[src/rtl/id_hazard_controller.sv]
// ---------------------------------------------------------------------------
// id_hazard_controller
//
// Decode-stage sequencing controller. Every cycle it decides whether the PC
// and IF/ID register advance, stall or flush, and selects between decoded
// control and an all-zero bubble for ID/EX. A two-state stall FSM with a
// down-counter covers hazards that need more than one stall cycle.
// Saturating counters record stalled cycles and flushes.
//
// Ports
//   clock, reset            : clock, asynchronous active-high reset
//   id_rs, id_rt            : source register fields of the instruction in ID
//   id_uses_rs, id_uses_rt  : the ID instruction reads that source
//   id_is_branch            : ID holds a conditional branch resolved in ID
//   branch_taken            : decode-stage branch decision
//   ex_rd/ex_reg_write/ex_mem_read    : destination and flags of EX instr
//   mem_rd/mem_reg_write/mem_mem_read : destination and flags of MEM instr
//   ext_stall               : front-end freeze request
//   pc_write, if_id_write   : PC / IF/ID load enables
//   if_id_flush             : IF/ID clears to NOP on the next edge
//   mux_ctrl_signal_sel     : 1 = decoded control, 0 = bubble
//   stall_cycles            : saturating count of stalled cycles
//   flush_count             : saturating count of flushes
//   busy                    : FSM is in STALL
// ---------------------------------------------------------------------------
module id_hazard_controller #(
  parameter int CNT_W = 16
) (
  input  logic             clock,
  input  logic             reset,
  input  logic [4:0]       id_rs,
  input  logic [4:0]       id_rt,
  input  logic             id_uses_rs,
  input  logic             id_uses_rt,
  input  logic             id_is_branch,
  input  logic             branch_taken,
  input  logic [4:0]       ex_rd,
  input  logic             ex_reg_write,
  input  logic             ex_mem_read,
  input  logic [4:0]       mem_rd,
  input  logic             mem_reg_write,
  input  logic             mem_mem_read,
  input  logic             ext_stall,
  output logic             pc_write,
  output logic             if_id_write,
  output logic             if_id_flush,
  output logic             mux_ctrl_signal_sel,
  output logic [CNT_W-1:0] stall_cycles,
  output logic [CNT_W-1:0] flush_count,
  output logic             busy
);

  typedef enum logic {
    S_RUN   = 1'b0,
    S_STALL = 1'b1
  } state_t;

  state_t     r_state;
  state_t     w_state_nxt;
  logic [1:0] r_remain;
  logic [1:0] w_remain_nxt;
  logic [1:0] w_remain_dec;
  logic [1:0] w_need;
  logic       w_ex_match;
  logic       w_mem_match;

  logic [CNT_W-1:0] r_stall_cycles;
  logic [CNT_W-1:0] r_flush_count;

  // Register 0 is hardwired, so a write to it never creates a dependency.
  function automatic logic src_match(input logic [4:0] x,
                                     input logic [4:0] rs, input logic use_rs,
                                     input logic [4:0] rt, input logic use_rt);
    return (x != 5'd0) && ((use_rs && (x == rs)) || (use_rt && (x == rt)));
  endfunction

  function automatic logic [CNT_W-1:0] sat_inc(input logic [CNT_W-1:0] c);
    return (c == {CNT_W{1'b1}}) ? c : c + CNT_W'(1);
  endfunction

  assign w_ex_match  = src_match(ex_rd,  id_rs, id_uses_rs, id_rt, id_uses_rt);
  assign w_mem_match = src_match(mem_rd, id_rs, id_uses_rs, id_rt, id_uses_rt);
  assign w_remain_dec = r_remain - 2'd1;

  // Stall cycles still needed before ID can proceed. A load in EX feeding a
  // branch needs two (the value exists only after MEM); every other listed
  // case needs one. The load-in-EX rule already dominates the others.
  always_comb begin
    w_need = 2'd0;
    if (ex_mem_read && ex_reg_write && w_ex_match)
      w_need = id_is_branch ? 2'd2 : 2'd1;
    else if (id_is_branch &&
             ((ex_reg_write && !ex_mem_read && w_ex_match) ||
              (mem_mem_read && mem_reg_write && w_mem_match)))
      w_need = 2'd1;
  end

  // Outputs and next state. Priority: reset, external freeze, STALL, RUN.
  // A hazard wins over a taken branch; the branch is re-evaluated later.
  always_comb begin
    pc_write            = 1'b1;
    if_id_write         = 1'b1;
    if_id_flush         = 1'b0;
    mux_ctrl_signal_sel = 1'b1;
    w_state_nxt         = r_state;
    w_remain_nxt        = r_remain;
    if (reset) begin
      pc_write            = 1'b0;
      if_id_write         = 1'b0;
      mux_ctrl_signal_sel = 1'b0;
    end else if (ext_stall) begin
      // Freeze: stall pattern, FSM and remain hold.
      pc_write            = 1'b0;
      if_id_write         = 1'b0;
      mux_ctrl_signal_sel = 1'b0;
    end else if (r_state == S_STALL) begin
      pc_write            = 1'b0;
      if_id_write         = 1'b0;
      mux_ctrl_signal_sel = 1'b0;
      w_remain_nxt        = w_remain_dec;
      if (w_remain_dec == 2'd0)
        w_state_nxt = S_RUN;
    end else if (w_need != 2'd0) begin
      pc_write            = 1'b0;
      if_id_write         = 1'b0;
      mux_ctrl_signal_sel = 1'b0;
      if (w_need == 2'd2) begin
        w_state_nxt  = S_STALL;
        w_remain_nxt = 2'd1;
      end
    end else if (branch_taken) begin
      if_id_flush = 1'b1;
    end
  end

  always_ff @(posedge clock or posedge reset) begin
    if (reset) begin
      r_state  <= S_RUN;
      r_remain <= 2'd0;
    end else begin
      r_state  <= w_state_nxt;
      r_remain <= w_remain_nxt;
    end
  end

  always_ff @(posedge clock or posedge reset) begin
    if (reset) begin
      r_stall_cycles <= '0;
      r_flush_count  <= '0;
    end else begin
      if (!pc_write)
        r_stall_cycles <= sat_inc(r_stall_cycles);
      if (if_id_flush)
        r_flush_count <= sat_inc(r_flush_count);
    end
  end

  assign stall_cycles = r_stall_cycles;
  assign flush_count  = r_flush_count;
  assign busy         = (r_state == S_STALL);

endmodule

[config.mk]
export PLATFORM = ihp-sg13g2
export DESIGN_NAME = id_hazard_controller
export DESIGN_NICKNAME = d
export VERILOG_FILES = /design/src/rtl/id_hazard_controller.sv
export SDC_FILE = /design/constraint.sdc
export NUM_CORES = 1
export LEC_CHECK = 0
export CAP_MARGIN = 20
export CORE_AREA = 20 20 104 107
export DETAILED_ROUTE_END_ITERATION = 8
export DIE_AREA = 0 0 124 127
export DONT_BUFFER_PORTS = 1
export PLACE_DENSITY = 0.75
export SETUP_SLACK_MARGIN = 0.02
export SYNTH_ARGS = -nofsm -noshare
export SYNTH_HDL_FRONTEND = slang
export SYNTH_SLANG_ARGS = --single-unit
[constraint.sdc]
create_clock -name clock -period 1.6 [get_ports clock]
set_input_delay 0.24 -clock clock [delete_from_list [all_inputs] [get_ports clock]]
set_output_delay 0.24 -clock clock [all_outputs]
set_load 0.05 [all_outputs]
[Word level (Yosys, flattened, before mapping)]
Index checks and enable logic that the tools add are counted.
W data, S select, Z words.
Word-level totals
  output and inout bits: 37
  logic and storage cells: 65
  input port bits: 31
  register bits after elaboration: 35
Operators by class
  muxes and demuxes: 19
  $add $sub $neg: 3
  equal/unequal tests: 7
  bitwise operators: 5
  reductions and logical operators: 27
Operator list (number)
  $add A16 B1 Y16 const B: 2
  $eq A16 B16 Y1 const B: 2
  $eq A5 B5 Y1: 4
  $mux W1: 14
  $logic_and A1 B1 Y1: 13
  $mux W2: 5
  $reduce_bool A5 Y1: 2
  $reduce_and A2 Y1: 3
  $reduce_bool A2 Y1: 3
  $not A1 Y1: 5
  $reduce_and A4 Y1: 1
  $logic_or A1 B1 Y1: 3
  $eq A2 B2 Y1 const B: 1
  $logic_not A2 Y1: 1
  $sub A2 B1 Y2 const B: 1
  $logic_not A1 Y1: 1

[Longest topological paths before layout]
Gate-level depths: netlist of the first run.
  depth in word-level cells: 16
  mapped depth: 7
  gate-level depth less buffers: 6

[Worst setup path before layout of the first run]
Ideal clock, no wire load.
  path kind: input-to-output
  from: input port ex_rd[2]
  to: output port mux_ctrl_signal_sel
  path slack: -135 ps
  required time: 1360 ps
  stages on the path: 7
  arrival time: 1495 ps
  path buffers: 2
  cells stage by stage: nor4_1 > a21oi_1 > o21ai_1 > nor2_2 > buf_2 > nor2_1 > buf_1
On the way
  longest elaborated chain between the ends: 14
  elaborated cells between the ends (all ways): 18
  those cells by class: 2 x eq/ne; 6 x mux; 10 x reduce/logical
RTL lines
  start: declaration: line 37  | input logic [4:0] ex_rd,
  $eq A5 B5 Y1: line 74  | return (x != 5'd0) && ((use_rs && (x == rs)) || (use_rt && (x == rt)));
  $logic_and A1 B1 Y1: line 74
  $logic_or A1 B1 Y1: line 74
  $logic_and A1 B1 Y1 *: line 74
  $logic_and A1 B1 Y1: line 93  | ((ex_reg_write && !ex_mem_read && w_ex_match) ||
  $logic_or A1 B1 Y1: line 93
  $logic_and A1 B1 Y1: line 92  | else if (id_is_branch &&
  $mux W1: line 92
  $mux W2 *: line 90  | if (ex_mem_read && ex_reg_write && w_ex_match)
  $reduce_bool A2 Y1 *: line 123  | end else if (w_need != 2'd0) begin
  $mux W1 * (4 in series)
  end: declaration: line 47  | output logic mux_ctrl_signal_sel,
Every way passes the cells marked *; elsewhere a longest branch is shown, timed or not.

[Worst setup path in the final report of the first run]
  from: register r_stall_cycles[2], in the netlist stall_cycles[2]
  to: register r_stall_cycles[6], in the netlist stall_cycles[6]
On the way
  longest elaborated chain between the ends: 3
  elaborated cells between the ends (all ways): 4
  those cells by class: 1 x add/sub; 1 x eq/ne; 1 x bitwise; 1 x reduce/logical
RTL lines
  start: declaration: line 67  | logic [CNT_W-1:0] r_stall_cycles;
  start signal: assignment: line 152  | r_stall_cycles <= sat_inc(r_stall_cycles);
  parallel branches: the longest is 3 deep, another holds $add A16 B1 Y16
Several ways; the timed one is not identified.
A chain may end at the register's enable or synchronous reset.

==> metrics.txt, run 1 <==
status complete, no violations; routed wire length on Metal4 between 60 and 70 microns; WS Path Type flip-flop to flip-flop; Power Density around 630 nW/um^2; Leakage 188 nW; vias in the first global route 1701; r2r setup slk between 0.15 and 0.2 ns; Yosys Warn Count 1; final worst slack 0.158 ns; unrepaired setup endpoints after global routing false; Post-DP HPWL 6060 microns; DP Worst Slack 0.0977 ns; CTS tree done; CP top delay family simple AND/OR/NAND/NOR gates; P_int 1.86 mW; top cells by area, synth dfrbpq_1 (46%), xor2_1 (10%), xnor2_1 (7.8%), o21ai_1 (5.6%), nor3_1 (3.4%); via count between 1500 and 2000; Avg Inst Size Synth 17.1 sq um; Crit path depth 7; Peak supply drop approximately 7700 uV; relative slew slack 87.8%; max cap viols 0; crit-path max FO 8; n_diodes 0; Nets 306; hold path cells 2; Commonest cells post-synth dfrbpq_1 (35), xor2_1 (26), o21ai_1 (23), xnor2_1 (20), nor3_1 (14); Metal2 WL 3870 microns; clk buf depth 2; DRT iter0 DRCs 64; Psw 0.823 mW; Crit Reg-Reg Endpoint stall_cycles[6]$_DFFE_PP0P_; Sw Ratio 30.7%; Tap Cells 0; gr ovfl total 0; area grow syn2layout 13.5%; Post-Syn Instances ~220; startpoint types flip-flop; Die H 127 microns; cell taking the most area after synthesis dfrbpq_1; largest net degree at the start of global routing 9; routed wire length per instance ~26 microns; Final Power about 2.7 mW; Hold WC Path Type primary input to flip-flop; cell with the most instances after synthesis dfrbpq_1; clock root cell buf_4; residual DRC count 0; Starting Density 53.9%; Clk Latency, worst-skew pair 0.23 ns; Core Area between 6000 and 7000 sq um; clock group share of total power 15.6%; Via density 6.03; crit path time final 1.44 ns; share of layout cells above drive strength 1 8.27%; final setup fails 0; Metal3 wire length 3270 microns; DRT Pass-1 Iters 4; register area 1710 sq um; clk_skew 0.00478 ns; number of port buffers 0; row count 22; Clock transition at path regs 0.04 ns; total CTS buffers 9; fin crit share roughly nine tenths; combinational group share of total power approximately 28%; Slew Viols, Final 0; crit path max-delay cell type dfrbpq_1; crit-path cells and4_1 > nand4_1 > nor4_2 > nor3_2 > buf_2 > o21ai_1 > xnor2_1; antenna violations before repair 0; first-pass GRT wire length 11100 microns; Setup crit end kind flip-flop; sequential power share 56.8%; area of the multi-input gates between 1500 and 2000 sq um; Post-CTS Hold Fix Bufs 0; Routability Congestion between 0.6 and 0.7; worst r2r src stall_cycles[2]$_DFFE_PP0P_; synthesized flop and latch total 35; antenna-violating nets left 0; sequential share of the synthesized area a little under half; Hold Path End busy$_DFFE_PP0P_; ys flop type dfrbpq_1; critical hold path startpoint ext_stall; Critical Path RT 1.70 ns; Clock Sinks 35; Worst Path Arrival around 1.5 ns; Least-Margin Pin Slew approximately 0.31 ns; delay of the slowest critical-path stage 0.23 ns; # IOs 68; Buf/Inv on CP 1; Syn Nets 250; die span in x approximately 120 microns; gr usage total under 10%; Highest Clock Rate 0.693 GHz; Placed Cells 261; die area 15700 sq um; reg2reg path depth 7; Yosys cell types 29; Post-Syn Area 3740 sq um; H-tree level count 3; setup total negative slack 0 ns; final wirelength 7210 microns; final std cells w/o fill 278; # fillers 372; post-synth top area share 45.8%; Final Hold Viols 0; max-fanout violation count 0
[placed cells by master (no fill, tap or decap), types with 5 or more instances in the layout]
| master | count |
|---|---|
| nand4_1 | 7 |
| nand3_1 | 6 |
| o21ai_1 | 23 |
| nor4_1 | 10 |
| buf_1 | 47 |
| and2_1 | 13 |
| dfrbpq_1 | 35 |
| nor2_1 | 5 |
| nand2_1 | 9 |
| xor2_1 | 26 |
| mux2_1 | 5 |
| inv_1 | 18 |
| buf_4 | 11 |
| and4_1 | 5 |
| nor3_1 | 13 |
| xnor2_1 | 20 |
[timing repair]
action | CTS | global route
resized for setup | 0 | 1
setup endpoints to repair | 0 | 12
setup buffers | 0 | 3
[how the worst max path moves through the flow]
stage / from / to
floorplan: ex_rd[2] / mux_ctrl_signal_sel
global placement: id_rt[0] / flush_count[12]$_DFFE_PP0P_
detailed placement: id_rt[0] / flush_count[10]$_DFFE_PP0P_
CTS: mem_rd[0] / if_id_write
global route: stall_cycles[14]$_DFFE_PP0P_ / stall_cycles[6]$_DFFE_PP0P_
finish: stall_cycles[2]$_DFFE_PP0P_ / stall_cycles[6]$_DFFE_PP0P_
[power by group through the flow]
stage / sequential [mW] / clock, mW / combinational, mW
2_1_floorplan: 1.85 / 0 / 0.247
3_3_place_gp: 1.53 / 0 / 0.738
3_5_place_dp: 1.54 / 0 / 0.747
4_1_cts: 1.52 / 0.427 / 0.753
5_1_grt: 1.54 / 0.460 / 0.800
6_report: 1.52 / 0.417 / 0.742
[layer usage]
| layer | up-vias | global-route usage [%] | share of wire, % |
|---|---|---|---|
| Metal2 | 747 | 16.6 | 54 |
| Metal4 | 2 | 0 | 0.90 |
| Metal1 | 907 | - | - |
| Metal3 | 19 | 10.2 | 45 |
| Metal5 | - | 0 | 0 |
[logic make-up (layout without fill, tap and decap cells)]
kind of cell	after synthesis	count (layout)	synth area share [%]
flops	35	35	45.8
simple gates	84	84	22.9
compound gates	29	29	7.31
xor+xnor	46	46	17.8
buf+inv	20	79	3.78
mux	5	5	2.42
[area by class of cell]
cell class,count,area share [%]
flip-flops and latches,35,40.3
clock inverters,5,0.640
clock buffers,9,3.07
repair buffers,52,9.35
inverters,13,1.66
multi-input cells,164,44.9
[through the flow]
step                cell area [sq um]  hold slack, ns  util (%)
floorplan                        3760           0.310         -
global placement                 4060           0.307      58.4
detailed placement               4060           0.313      58.4
CTS                              4220           0.153      60.7
global route                     4250           0.140      61.2
finish                           4250           0.154      61.2
[flip-flops by register name, indices dropped and copies added (netlist names)]
signal / flops
stall_cycles: 16
r_remain: 2
flush_count: 16
busy: 1
Power figures use the tool's default switching activity.
==> run 2, diff against run 1 <==
--- a/config.mk
+++ b/config.mk
@@ -5,12 +5,13 @@
 export SDC_FILE = /design/constraint.sdc
 export NUM_CORES = 1
 export LEC_CHECK = 0
+export ABC_AREA = 1
 export CAP_MARGIN = 20
-export CORE_AREA = 20 20 104 107
+export CORE_AREA = 20 20 108 111
 export DETAILED_ROUTE_END_ITERATION = 8
-export DIE_AREA = 0 0 124 127
+export DIE_AREA = 0 0 128 131
 export DONT_BUFFER_PORTS = 1
-export PLACE_DENSITY = 0.75
+export PLACE_DENSITY = 0.78
 export SETUP_SLACK_MARGIN = 0.02
 export SYNTH_ARGS = -nofsm -noshare
 export SYNTH_HDL_FRONTEND = slang
==> constraint.sdc (replaced) <==
create_clock -name clock -period 1.15 [get_ports clock]
set_input_delay 0.1725 -clock clock [delete_from_list [all_inputs] [get_ports clock]]
set_output_delay 0.1725 -clock clock [all_outputs]
set_load 0.05 [all_outputs]
==> run 2 against run 1 <==
Net effect: the run now ends with setup timing unresolved; area after synthesis up 10%; core utilization up 9.7 points; first-iteration DRC count rose by 110%.
==> metrics.txt, run 2 <==
hold path cells 2 (unchanged); final wirelength 9490 microns (+32%); Post-Syn Area 4130 sq um (+10%); max-fanout violation count 0 (unchanged); Power Density 700 nW/um^2 (+11%); Setup crit end kind flip-flop; Hold Path End busy$_DFFE_PP0P_; CTS tree done; WS Path Type flip-flop to flip-flop; top cells by area, synth dfrbpq_1 (42%), nand2_1 (8.8%), nand3_1 (7.5%), xnor2_1 (7.0%), nand2_2 (6.9%); Peak supply drop 4610 uV (-40%); gr usage total 8.06% (+1.6 points); Tap Cells 0 (unchanged); Yosys cell types 24 (-17%); routed wire length per instance 23.1 microns (-11%); area grow syn2layout 31.1%; Metal2 WL 5190 microns (+34%); Syn Nets 319 (+28%); status complete, but fails checks; Post-DP HPWL 6840 microns (+13%); Hold WC Path Type primary input to flip-flop; first-pass GRT wire length 15000 microns (+35%); Slew Viols, Final 0 (unchanged); clk buf depth 2 (unchanged); final worst slack -0.466 ns (-0.624 ns); cell taking the most area after synthesis dfrbpq_1; row count 23 (+4.5%); share of layout cells above drive strength 1 24.6% (+16 points); most common cell after layout, fill and taps aside buf_1; clock root cell buf_4; via count 2236 (+33%); die area 16800 sq um (+6.5%); die span in x 128 microns (+3.2%); number of port buffers 0 (unchanged); DRT Pass-1 Iters 4 (unchanged); post-synth top area share 41.5% (-4.2 points); Leakage 171 nW (-9.1%); Final Hold Viols 0 (unchanged); routed wire length on Metal4 420 microns (+550%); Crit Reg-Reg Endpoint stall_cycles[9]$_DFFE_PP0P_; H-tree level count 3 (unchanged); Starting Density 54.1% (+0.13 points); Clock Sinks 35 (unchanged); Nets 437 (+43%); unrepaired setup endpoints after global routing true; Metal3 wire length 3880 microns (+19%); Critical Path RT 1.26 ns (-0.44 ns); Worst Path Arrival 1.72 ns (+0.18 ns); Final Util 70.9% (+9.7 points); total CTS buffers 9 (unchanged); r2r setup slk -0.47 ns (-0.62 ns); relative slew slack 87.2% (-0.59 points); DRT iter0 DRCs 136 (+110%); antenna-violating nets left 0 (unchanged); n_diodes 0 (unchanged); Post-Syn Instances 288 (+32%); Clock transition at path regs 0.04 ns (about the same); crit path time final 1.62 ns (+0.174 ns); clk_skew 0.00305 ns (-0.00173 ns); # IOs 68 (unchanged); Routability Congestion 0.600 (-6.4%); antenna violations before repair 0 (unchanged); Avg Inst Size Synth 14.3 sq um (-16%); largest net degree at the start of global routing 9 (unchanged); failing checks setup timing; Via density 5.44 (-9.7%); crit-path max FO 4 (-4); vias in the first global route 2339 (+38%); Clk Latency, worst-skew pair 0.22 ns (about the same); Max Used Layer Metal4; most frequent cells in the layout buf_1 (99), nand2_2 (46), nand3_1 (34); fin crit share 141% (+50 points); Die H 131 microns (+3.1%); worst r2r src stall_cycles[0]$_DFFE_PP0P_; ys flop type dfrbpq_1; Post-CTS Hold Fix Bufs 0 (unchanged); final setup fails 35 (+35); gr ovfl total 0 (unchanged); Commonest cells post-synth nand2_1 (50), dfrbpq_1 (35), nand3_1 (34), nand2_2 (26), inv_1 (23); sequential share of the synthesized area 41.5% (-4.2 points); worst hold margin 0.0897 ns (-0.0644 ns); reg2reg path depth 15 (+8); Yosys Warn Count 1 (unchanged); residual DRC count 0 (unchanged); Least-Margin Pin Slew 0.320 ns (+0.0149 ns); max cap viols 0 (unchanged); critical hold path startpoint ext_stall; Core Area 7640 sq um (+10%); Highest Clock Rate 0.619 GHz (-11%); startpoint types flip-flop; synthesized flop and latch total 35 (unchanged); cell with the most instances after synthesis nand2_1
## run 2: changes by cell type in the layout (fill, tap and decap cells not counted), sizes merged, moves of 10 or more
cell	delta
and2	-10
buf	+66
inv	+10
nand2	+67
nand3	+28
nor2	+14
nor2b	+14
nor4	-12
o21ai	-13
xor2	-11
## run 2: routing by layer
| layer | vias up | global-route usage (%) |
|---|---|---|
| Metal1 | 1191 | - |
| Metal5 | - | 0 |
| Metal3 | 56 | 11.7 |
| Metal4 | 0 | 0.273 |
| Metal2 | 989 | 21.3 |
## run 2: cells by family (layout without fill, tap and decap cells)
| kind of cell | after synthesis | count (layout) | synth area share (%) |
|---|---|---|---|
| simple gates | 168 | 168 | 36.3 |
| xor+xnor | 35 | 35 | 12.3 |
| flops | 35 | 35 | 41.5 |
| buf+inv | 32 | 155 | 5.80 |
| compound gates | 18 | 18 | 4.09 |
## run 2: critical path, cell delays in order, from the launching register on
cell	delay, ns
dfrbpq_2	0.19
nand2_2	0.06
nor2b_2	0.07
nand2_2	0.06
nor2b_2	0.08
nand3_1	0.17
nor2b_2	0.10
nand2_2	0.08
nor2b_2	0.07
nand3_1	0.12
nor2_2	0.08
nand3_1	0.11
buf_2	0.12
buf_2	0.09
nand3_1	0.05
nand2_1	0.05
## run 2: power breakdown
| part | switching (mW) | internal (mW) |
|---|---|---|
| clock network | 0.307 | 0.319 |
| registers | 0.0769 | 1.92 |
| logic | 0.736 | 0.433 |
| total | 1.12 | 2.67 |
## run 2: timing repair
item / 4_1_cts / 5_1_grt
pin swaps: 14 / 22
endpoints found under the setup margin: 36 / 36
gates cloned: 0 / 0
gates resized for setup: 32 / 4
endpoints found under the hold margin: 0 / 0
setup buffers: 38 / 5
## run 2: final cells by class
class,instances,area (sq um)
Clock buffer,11,145
Timing Repair Buffer,116,1070
Sequential cell,35,1730
Multi-Input combinational cell,221,2300
Fill cell,370,2220
Clock inverter,5,27.2
Inverter,23,143
## run 2: how the worst max path moves through the flow
stage / depth (start not counted) / start / endpoint
floorplan: 12 / flush_count[0]$_DFFE_PP0P_ / flush_count[10]$_DFFE_PP0P_
global placement: 15 / stall_cycles[1]$_DFFE_PP0P_ / stall_cycles[6]$_DFFE_PP0P_
detailed placement: 15 / stall_cycles[1]$_DFFE_PP0P_ / stall_cycles[8]$_DFFE_PP0P_
CTS: 15 / stall_cycles[1]$_DFFE_PP0P_ / stall_cycles[12]$_DFFE_PP0P_
global route: 15 / stall_cycles[0]$_DFFE_PP0P_ / stall_cycles[9]$_DFFE_PP0P_
finish: 15 / stall_cycles[0]$_DFFE_PP0P_ / stall_cycles[9]$_DFFE_PP0P_
## run 2: metrics by stage
step | instance area [sq um] | TNS [ns] | worst slack [ns] | power, mW | cells
2_1_floorplan | 4240 | -17.13 | -0.580 | 2.78 | 288
3_3_place_gp | 4790 | -8.47 | -0.336 | 2.99 | 358
3_5_place_dp | 4790 | -11.25 | -0.428 | 3.02 | 358
4_1_cts | 5410 | -10.09 | -0.384 | 3.76 | 411
5_1_grt | 5410 | -16.51 | -0.588 | 3.96 | 411
6_report | 5410 | -11.59 | -0.466 | 3.79 | 411
